## src/rtl/i2c_master_arbiter.sv

```systemverilog
// Two-port round-robin arbiter that shares one i2c_master between two requesters:
// latches the winner's command, sequences start/transfer/done and aborts unaccepted starts.
`timescale 1ns/1ps
module i2c_master_arbiter #(
  parameter int TIMEOUT_CYCLES = 4096
) (
  input  logic       clk,
  input  logic       rst,
  input  logic       req0,
  input  logic       req1,
  input  logic       rnw0,
  input  logic       rnw1,
  input  logic [6:0] addr0,
  input  logic [6:0] addr1,
  input  logic [2:0] size0,
  input  logic [2:0] size1,
  input  logic [7:0] wdata0,
  input  logic [7:0] wdata1,
  output logic       busy0,
  output logic       busy1,
  output logic       done0,
  output logic       done1,
  output logic       dreq0,
  output logic       dreq1,
  output logic       dav0,
  output logic       dav1,
  output logic       timeout,
  output logic [7:0] rdata,
  output logic       m_start,
  output logic       m_rnw,
  output logic [6:0] m_addr,
  output logic [2:0] m_size,
  output logic [7:0] m_wdata,
  input  logic       m_ready,
  input  logic       m_data_request,
  input  logic       m_data_available,
  input  logic [7:0] m_data_o
);

  localparam logic [1:0] IDLE  = 2'd0;
  localparam logic [1:0] START = 2'd1;
  localparam logic [1:0] XFER  = 2'd2;
  localparam logic [1:0] DONE  = 2'd3;

  localparam int CW = $clog2(TIMEOUT_CYCLES + 1);
  localparam logic [CW-1:0] CNT_LAST = CW'(TIMEOUT_CYCLES - 1);

  logic [1:0]    state;
  logic          owner;
  logic          last_owner;
  logic [CW-1:0] cnt;
  logic          grant_owner;
  logic          in_xfer;

  // On a tie the port that did not finish the previous transaction wins.
  always_comb begin
    grant_owner = req1;
    if (req0 && req1) grant_owner = ~last_owner;
  end

  // NOTE: sequential state uses non-blocking assignments only, so every register
  // samples pre-edge values regardless of statement order.
  always_ff @(posedge clk or posedge rst) begin
    if (rst) begin
      state      <= IDLE;
      owner      <= 1'b0;
      last_owner <= 1'b1;
      cnt        <= '0;
      timeout    <= 1'b0;
      m_rnw      <= 1'b0;
      m_addr     <= '0;
      m_size     <= '0;
    end else begin
      timeout <= 1'b0;
      case (state)
        IDLE: begin
          if (m_ready && (req0 || req1)) begin
            owner  <= grant_owner;
            m_rnw  <= grant_owner ? rnw1  : rnw0;
            m_addr <= grant_owner ? addr1 : addr0;
            m_size <= grant_owner ? size1 : size0;
            cnt    <= '0;
            state  <= START;
          end
        end
        START: begin
          // The edge that would bring the count to TIMEOUT_CYCLES aborts instead.
          if (!m_ready) begin
            state <= XFER;
          end else if (cnt == CNT_LAST) begin
            timeout <= 1'b1;
            cnt     <= '0;
            state   <= IDLE;
          end else begin
            cnt <= cnt + 1'b1;
          end
        end
        XFER: begin
          if (m_ready) state <= DONE;
        end
        DONE: begin
          last_owner <= owner;
          state      <= IDLE;
        end
        default: state <= IDLE;
      endcase
    end
  end

  assign in_xfer = (state == XFER);

  // Ownership and handshake routing are decoded straight from state, so an
  // asynchronous reset clears them without waiting for a clock.
  assign busy0   = (state != IDLE) && !owner;
  assign busy1   = (state != IDLE) &&  owner;
  assign done0   = (state == DONE) && !owner;
  assign done1   = (state == DONE) &&  owner;
  assign m_start = (state == START);

  assign dreq0 = in_xfer && !owner && m_data_request;
  assign dreq1 = in_xfer &&  owner && m_data_request;
  assign dav0  = in_xfer && !owner && m_data_available;
  assign dav1  = in_xfer &&  owner && m_data_available;

  assign rdata   = m_data_o;
  assign m_wdata = owner ? wdata1 : wdata0;

endmodule

```

## config.mk

```make
export PLATFORM = ihp-sg13g2
export DESIGN_NAME = i2c_master_arbiter
export DESIGN_NICKNAME = d
export VERILOG_FILES = /design/src/rtl/i2c_master_arbiter.sv
export SDC_FILE = /design/constraint.sdc
export NUM_CORES = 1
export LEC_CHECK = 0
export BUFFER_PORTS_ARGS = -buffer_cell sg13g2_buf_2
export CAP_MARGIN = 20
export CELL_PAD_IN_SITES_DETAIL_PLACEMENT = 1
export CELL_PAD_IN_SITES_GLOBAL_PLACEMENT = 1
export CORE_MARGIN = 22
export CORE_UTILIZATION = 35
export DETAILED_ROUTE_END_ITERATION = 8
export PLACE_DENSITY = 0.82
export SYNTH_ARGS = -nofsm -noshare
export SYNTH_HDL_FRONTEND = slang
export SYNTH_SLANG_ARGS = --single-unit
```

## constraint.sdc

```tcl
create_clock -name clk -period 1.76 [get_ports clk]
set_clock_uncertainty 0.2 [all_clocks]
set_input_delay 0.176 -clock clk [delete_from_list [all_inputs] [get_ports clk]]
set_output_delay 0.176 -clock clk [all_outputs]
set_load 0.01 [all_outputs]
```

==> results of run 1 <==
==> cell type report <==
cell class	count	area (um^2)
fill	594	4540
sequential	29	1420
multi-input combinational	115	1400
timing repair buffer	88	784
clock buffer	9	131
inverter	6	32.7
clock inverter	3	16.3
==> worst max-delay path: cells and delay by family <==
| family | cells | cell delay, ns |
|---|---|---|
| buffers and inverters | 3 | 0.68 |
| AND/OR/NAND/NOR | 2 | 0.44 |
| multiplexers | 1 | 0.21 |
==> report_power, final <==
group          internal [mW]  switching (mW)
registers               1.15          0.0858
clock network          0.192           0.164
logic                  0.365           0.318
==> worst paths after layout <==
check	from	endpoint	slack, ns	cells past startpoint
worst min-delay path	addr0[0]	m_addr[0]	0.04	3
worst max register to register	state[1]	m_addr[1]	0.32	4
min in group asynchronous	rst	cnt[5]	0.13	2
worst min register to register	cnt[12]	cnt[12]	0.08	1
max in group asynchronous	rst	cnt[12]	0.93	3
worst max-delay path	m_ready	m_addr[1]	0.14	6
==> registers in the layout, indices dropped and copies added (netlist names) <==
register,count
cnt,13
state,2
owner,1
last_owner,1
m_size,3
timeout,1
m_addr,7
m_rnw,1
==> cells in the mapped netlist <==
cell | count | area [um^2]
nor3_2 | 2 | 32.7
nor4_2 | 1 | 21.8
and4_1 | 1 | 14.5
buf_2 | 2 | 18.1
and2_1 | 4 | 36.3
buf_4 | 2 | 29.0
a21o_1 | 5 | 63.5
and3_1 | 1 | 12.7
nand3b_1 | 1 | 12.7
nor2b_1 | 3 | 27.2
nand4_1 | 7 | 76.2
nand2b_2 | 1 | 14.5
or3_1 | 1 | 12.7
o21ai_1 | 6 | 54.4
a21oi_1 | 2 | 18.1
mux2_1 | 31 | 562
buf_1 | 11 | 79.8
nor3_1 | 8 | 72.6
nor4_1 | 2 | 21.8
dfrbpq_1 | 29 | 1420
nor2_1 | 20 | 145
nand3_1 | 5 | 45.4
nand2_1 | 7 | 50.8
inv_1 | 6 | 32.7
xor2_1 | 4 | 58.1
xnor2_1 | 3 | 43.5
==> cell families (layout without fill, tap and decap cells) <==
| family | after synthesis | in the layout |
|---|---|---|
| and+or+nand+nor | 64 | 64 |
| muxes | 31 | 31 |
| DFF | 29 | 29 |
| buffers and inverters | 21 | 106 |
| AOI/OAI and AO/OA | 13 | 13 |
| xor gates and xnor gates | 7 | 7 |
==> per-stage QoR <==
step	setup slack, ns	area, um^2
6_report	0.143	3780
2_1_floorplan	0.533	2980
3_5_place_dp	0.284	3620
4_1_cts	0.120	3780
5_1_grt	0.0640	3780
3_3_place_gp	0.319	3620
==> metal layers <==
layer	routed length, um	up-vias	GRT usage (%)
Metal1	-	760	-
Metal5	0	-	0
Metal2	4450	644	15.3
Metal4	67	0	0.105
Metal3	2690	14	7.46
==> impl_results.md, run 1 <==
- Multiplexer share of the synthesized area: a little under a fifth
- Initial antenna violation count: 0
- Hold Slack: 0.0362 ns
- CTS tree: built
- Die ar.: approximately 0.019 mm^2
- First drt pass iteration count: 4
- Vias: around 1400
- Pins over their fanout limit: 0
- Worst setup EP type: flip-flop
- Total CTS buffers: 9
- Max Clock Freq: 618 MHz
- PwrDens: 602 mW/mm^2
- Synthesized area per cell: 18.0 um^2
- Register area share after synthesis: 47.7%
- Most frequent cells in the layout: 75 x buf_2, 31 x mux2_1, 29 x dfrbpq_1
- Post-layout net count: 302
- Setup TNS: 0 ns
- Worst min-delay path class: input port to flip-flop
- RSZ-0062 raised after global routing: false
- Ant diodes: 0
- Largest stage delay, worst path: 0.34 ns
- Slew @ Worst Pin: 0.325 ns
- Hold-fix buffers at CTS: 1
- MaxCap Viol Count: 0
- Final count of pins violating max slew: 0
- Synth-to-layout area growth: 27.0%
- Post-layout min period: 1.62 ns
- Mapped Cells: 165
- Placed Cells: about 240
- Tot Pwr: between 2 and 2.5 mW
- CP Max Fanout: 8
- Largest family of logic cells by synthesized area: simple AND/OR/NAND/NOR gates
- Slew HR: 87.0%
- Total track usage: 5.46%
- CTS Buffer Depth: 2
- Crit share post-route: about 92%
- Initial DRC Count: between 60 and 70
- Final setup vio count: 0
- Num tapcells: 0
- Peak VDD IR: 3.75 mV
- DPL Wire Length: 5.81 mm
- Gr ovfl total: 0
- Share of cells above drive strength 1: 35.2%
- Yosys cell types: 26
- RePlAce Congestion: just under 0.5
- I/O Pins: 90
- Clock latency at the later pin of the worst-skew pair: 0.22 ns
- Worst-path clk slew: 0.04 ns
- Die outline width: 136 um
- Post-synthesis compound-gate area fraction: 4.57%
- Cell Count, Final, Fillers Out: 250
- Critical-path cell list: dlygate4sd3_1, buf_2, nand2b_2, nor3_2, buf_1, mux2_1
- #FFs+latches synth: 29
- Final WL: 7.22 mm
- Post-synthesis xor/xnor area fraction: 3.41%
- Cell area after synthesis: just under 0.003 mm^2
- Root buffer cell: buf_4
- Post-CTS Setup Bufs: 0
- Die Span Y: 136 um
- H-tree levels: 3
- Cts repair resizes: 0
- Largest net degree at the start of global routing: 9
- Worst Path Arrival: about 1.5 ns
- Status: finished, final reports clean
- Initial core utilization: 35.8%
- Port buffer count: 73
- Synth warn: 1
- Core area: 0.00832 mm^2
- Required time of the critical path: between 1.5 and 2 ns
- Via density: 5.67
- Final Util: 45.5%
- Fin. Hold Viols: 0
- First-pass GRT wire length: 10.7 mm
- Clock sink total: 29
- DRC violations left: 0
- Crit-path slowest cell: dlygate4sd3_1
- Final ANT Viol Nets: 0
- Simple-gate share of the synthesized area: 20.0%
- CP Class: input port to flip-flop
- Post-Synthesis Net Count: 218
- Commonest non-fill, non-tap cell in the layout: buf_2
- Drt wl/cell: 28.9 um
- Vias in the first global route: around 1600
- Startpoint types: input port
- Leak Pwr: about 280 nW
- Row cnt: 24
Note: power is estimated with default switching activity, not from simulation.
==> run 2, diff against run 1 <==
--- a/config.mk
+++ b/config.mk
@@ -10,9 +10,9 @@
 export CELL_PAD_IN_SITES_DETAIL_PLACEMENT = 1
 export CELL_PAD_IN_SITES_GLOBAL_PLACEMENT = 1
 export CORE_MARGIN = 22
-export CORE_UTILIZATION = 35
+export CORE_UTILIZATION = 25
 export DETAILED_ROUTE_END_ITERATION = 8
-export PLACE_DENSITY = 0.82
+export PLACE_DENSITY = 0.62
 export SYNTH_ARGS = -nofsm -noshare
 export SYNTH_HDL_FRONTEND = slang
 export SYNTH_SLANG_ARGS = --single-unit
==> impl_results.md, run 2 (same netlist as run 1, synthesis figures left out) <==
- Initial antenna violation count: 0 (unchanged)
- Status: finished, final reports clean
- Total CTS buffers: 9 (unchanged)
- Clock power share: 15.6% (about the same)
- H-tree levels: 3 (unchanged)
- Worst-path clk slew: 0.04 ns (about the same)
- Clock latency at the later pin of the worst-skew pair: 0.22 ns (about the same)
- WHS Path Cells: 3 (unchanged)
- PwrDens: 599 mW/mm^2 (-0.50%)
- CP Class: input port to flip-flop
- Crit share post-route: 89.7% (-2.2 points)
- Post-layout min period: 1.58 ns (-0.0388 ns)
- Startpoint types: input port
- Row cnt: 28 (+17%)
- Port buffer count: 73 (unchanged)
- Final setup vio count: 0 (unchanged)
- Reg-to-Reg End: cnt[9]
- P_int: 1.71 mW (about the same)
- Final WL: 7.23 mm (+0.18%)
- Worst Hold End: m_addr[4]
- Setup TNS: 0 ns (unchanged)
- RSZ-0062 raised after global routing: false
- Share of cells above drive strength 1: 34.8% (-0.40 points)
- Design area: 0.00378 mm^2 (about the same)
- Num tapcells: 0 (unchanged)
- Most frequent CP cell: buf_2
- Cell family with most CP delay: buffers and inverters
- Fill count: 836 (+41%)
- Cell count of the worst reg-to-reg path: 4 (unchanged)
- Crit-path slowest cell: dlygate4sd3_1
- Required time of the critical path: 1.66 ns (about the same)
- Total track usage: 4.26% (-1.2 points)
- Max Clock Freq: 634 MHz (+2.5%)
- Clock sink total: 29 (unchanged)
- Commonest non-fill, non-tap cell in the layout: buf_2
- Hold Slack: 0.0421 ns (+0.00587 ns)
- RePlAce Congestion: 0.548 (+13%)
- Peak VDD IR: 3.08 mV (-18%)
- Switching Share: 24.5% (-0.37 points)
- Die outline width: 153 um (+12%)
- First drt pass iteration count: 4 (unchanged)
- Max FFs per register: 13 (unchanged)
- DRC violations left: 0 (unchanged)
- Drt wl/cell: 28.9 um (+0.18%)
- Worst min-delay path class: input port to flip-flop
- Synth-to-layout area growth: 26.9% (about the same)
- Die Span Y: 153 um (+12%)
- Hold Crit Start: addr0[4]
- Gate power share: 29.8% (-0.2 points)
- Switching power: 556 uW (-2.0%)
- Most frequent cells in the layout: 74 x buf_2, 31 x mux2_1, 29 x dfrbpq_1
- Pins over their fanout limit: 0 (unchanged)
- Core area: 0.0115 mm^2 (+39%)
- Slew @ Worst Pin: 0.365 ns (+0.0394 ns)
- Final ANT Viol Nets: 0 (unchanged)
- Initial core utilization: 25.8% (-10 points)
- Leak Pwr: 481 nW (+74%)
- CP Max Fanout: 8 (unchanged)
- Final count of pins violating max slew: 0 (unchanged)
- I/O Pins: 90 (unchanged)
- Tot Pwr: 2.27 mW (-0.55%)
- Worst Path Arrival: 1.48 ns (-0.03 ns)
- Critical-path cell list: dlygate4sd3_1, buf_2, nand2b_2, nor3_2, buf_2, mux2_1
- DPL Wire Length: 5.96 mm (+2.6%)
- First-pass GRT wire length: 10.9 mm (+1.9%)
- CTS tree: built
- DP Area: 0.00362 mm^2 (about the same)
- Worst setup EP type: flip-flop
- MaxCap Viol Count: 0 (unchanged)
- Ant diodes: 0 (unchanged)
- Vias in the first global route: 1588 (+1.9%)
- Largest registers: cnt (13), m_addr (7), m_size (3)
- Initial DRC Count: 30 (-55%)
- Reg with most FFs: cnt
- CTS Buffer Depth: 2 (unchanged)
- Slew HR: 85.5% (-1.6 points)
- Post-layout net count: 302 (unchanged)
- Largest net degree at the start of global routing: 9 (unchanged)
- Largest stage delay, worst path: 0.35 ns (about the same)
- Worst Setup SP: m_ready
- Die ar.: 0.0234 mm^2 (+26%)
- Fin. Hold Viols: 0 (unchanged)
- Root buffer cell: buf_4
- Vias: 1431 (+0.92%)
- Gr ovfl total: 0 (unchanged)
- CP bufs+invs: 3 (unchanged)
- Seq pwr share: 54.6% (+0.2 points)
- RR Startpoint: cnt[0]
- Via density: 5.72 (+0.92%)
- Flop2flop setup slack: 0.36 ns (+0.04 ns)
## run 2: cell types whose count changed in the layout (fill, tap and decap cells not counted)
cell / previous run / this run
buf_2: 75 / 74
buf_1: 12 / 13
## run 2: worst reg2reg max path, delay by kind of cell (launching register included)
kind               cells  stage delay, ns
and+or+nand+nor        3            0.75
DFF                    1            0.23
AOI/OAI and AO/OA      1            0.10
## run 2: metrics by stage
stage | setup slack, ns | util, % | instances
6_report | 0.182 | 32.8 | 250
5_1_grt | 0.106 | 32.8 | 250
2_1_floorplan | 0.533 | - | 165
3_3_place_gp | 0.356 | 31.4 | 237
3_5_place_dp | 0.274 | 31.4 | 237
4_1_cts | 0.149 | 32.8 | 250
## run 2: worst max-delay path by stage
| stage | to | cells past startpoint | slack [ns] |
|---|---|---|---|
| after floorplan | cnt[9] | 4 | 0.53 |
| after global placement | m_size[2] | 5 | 0.36 |
| after detailed placement | m_size[1] | 5 | 0.27 |
| after CTS | m_addr[3] | 6 | 0.15 |
| after global routing | m_size[1] | 6 | 0.11 |
| final | m_addr[3] | 6 | 0.18 |
## run 2: power by group through the flow
stage,clock network (mW),logic [mW],registers [mW]
finish,0.353,0.676,1.24
global placement,0,0.683,1.25
global route,0.388,0.748,1.26
CTS,0.361,0.697,1.24
floorplan,0,0.408,1.24
detailed placement,0,0.694,1.25
## run 2: final cells by class
class	count	area (um^2)	share of cell area (%)
timing repair buffer	88	782	20.7
clock buffer	9	131	3.46
clock inverter	3	16.3	0.432
inverter	6	32.7	0.864
multi-input combinational	115	1400	37.0
sequential	29	1420	37.6
## run 2: timing repair
| item | 4_1_cts | 5_1_grt |
|---|---|---|
| setup buffers | 0 | 0 |
| endpoints found under the hold margin | 1 | 0 |
| setup endpoints to repair | 0 | 0 |
| hold buffers | 1 | 0 |
| resized for setup | 0 | 0 |
## run 2: per-layer routing
layer | track usage, % | wire length, um
Metal4 | 0.0196 | 26
Metal3 | 6.35 | 2970
Metal5 | 0 | 0
Metal2 | 11.3 | 4230
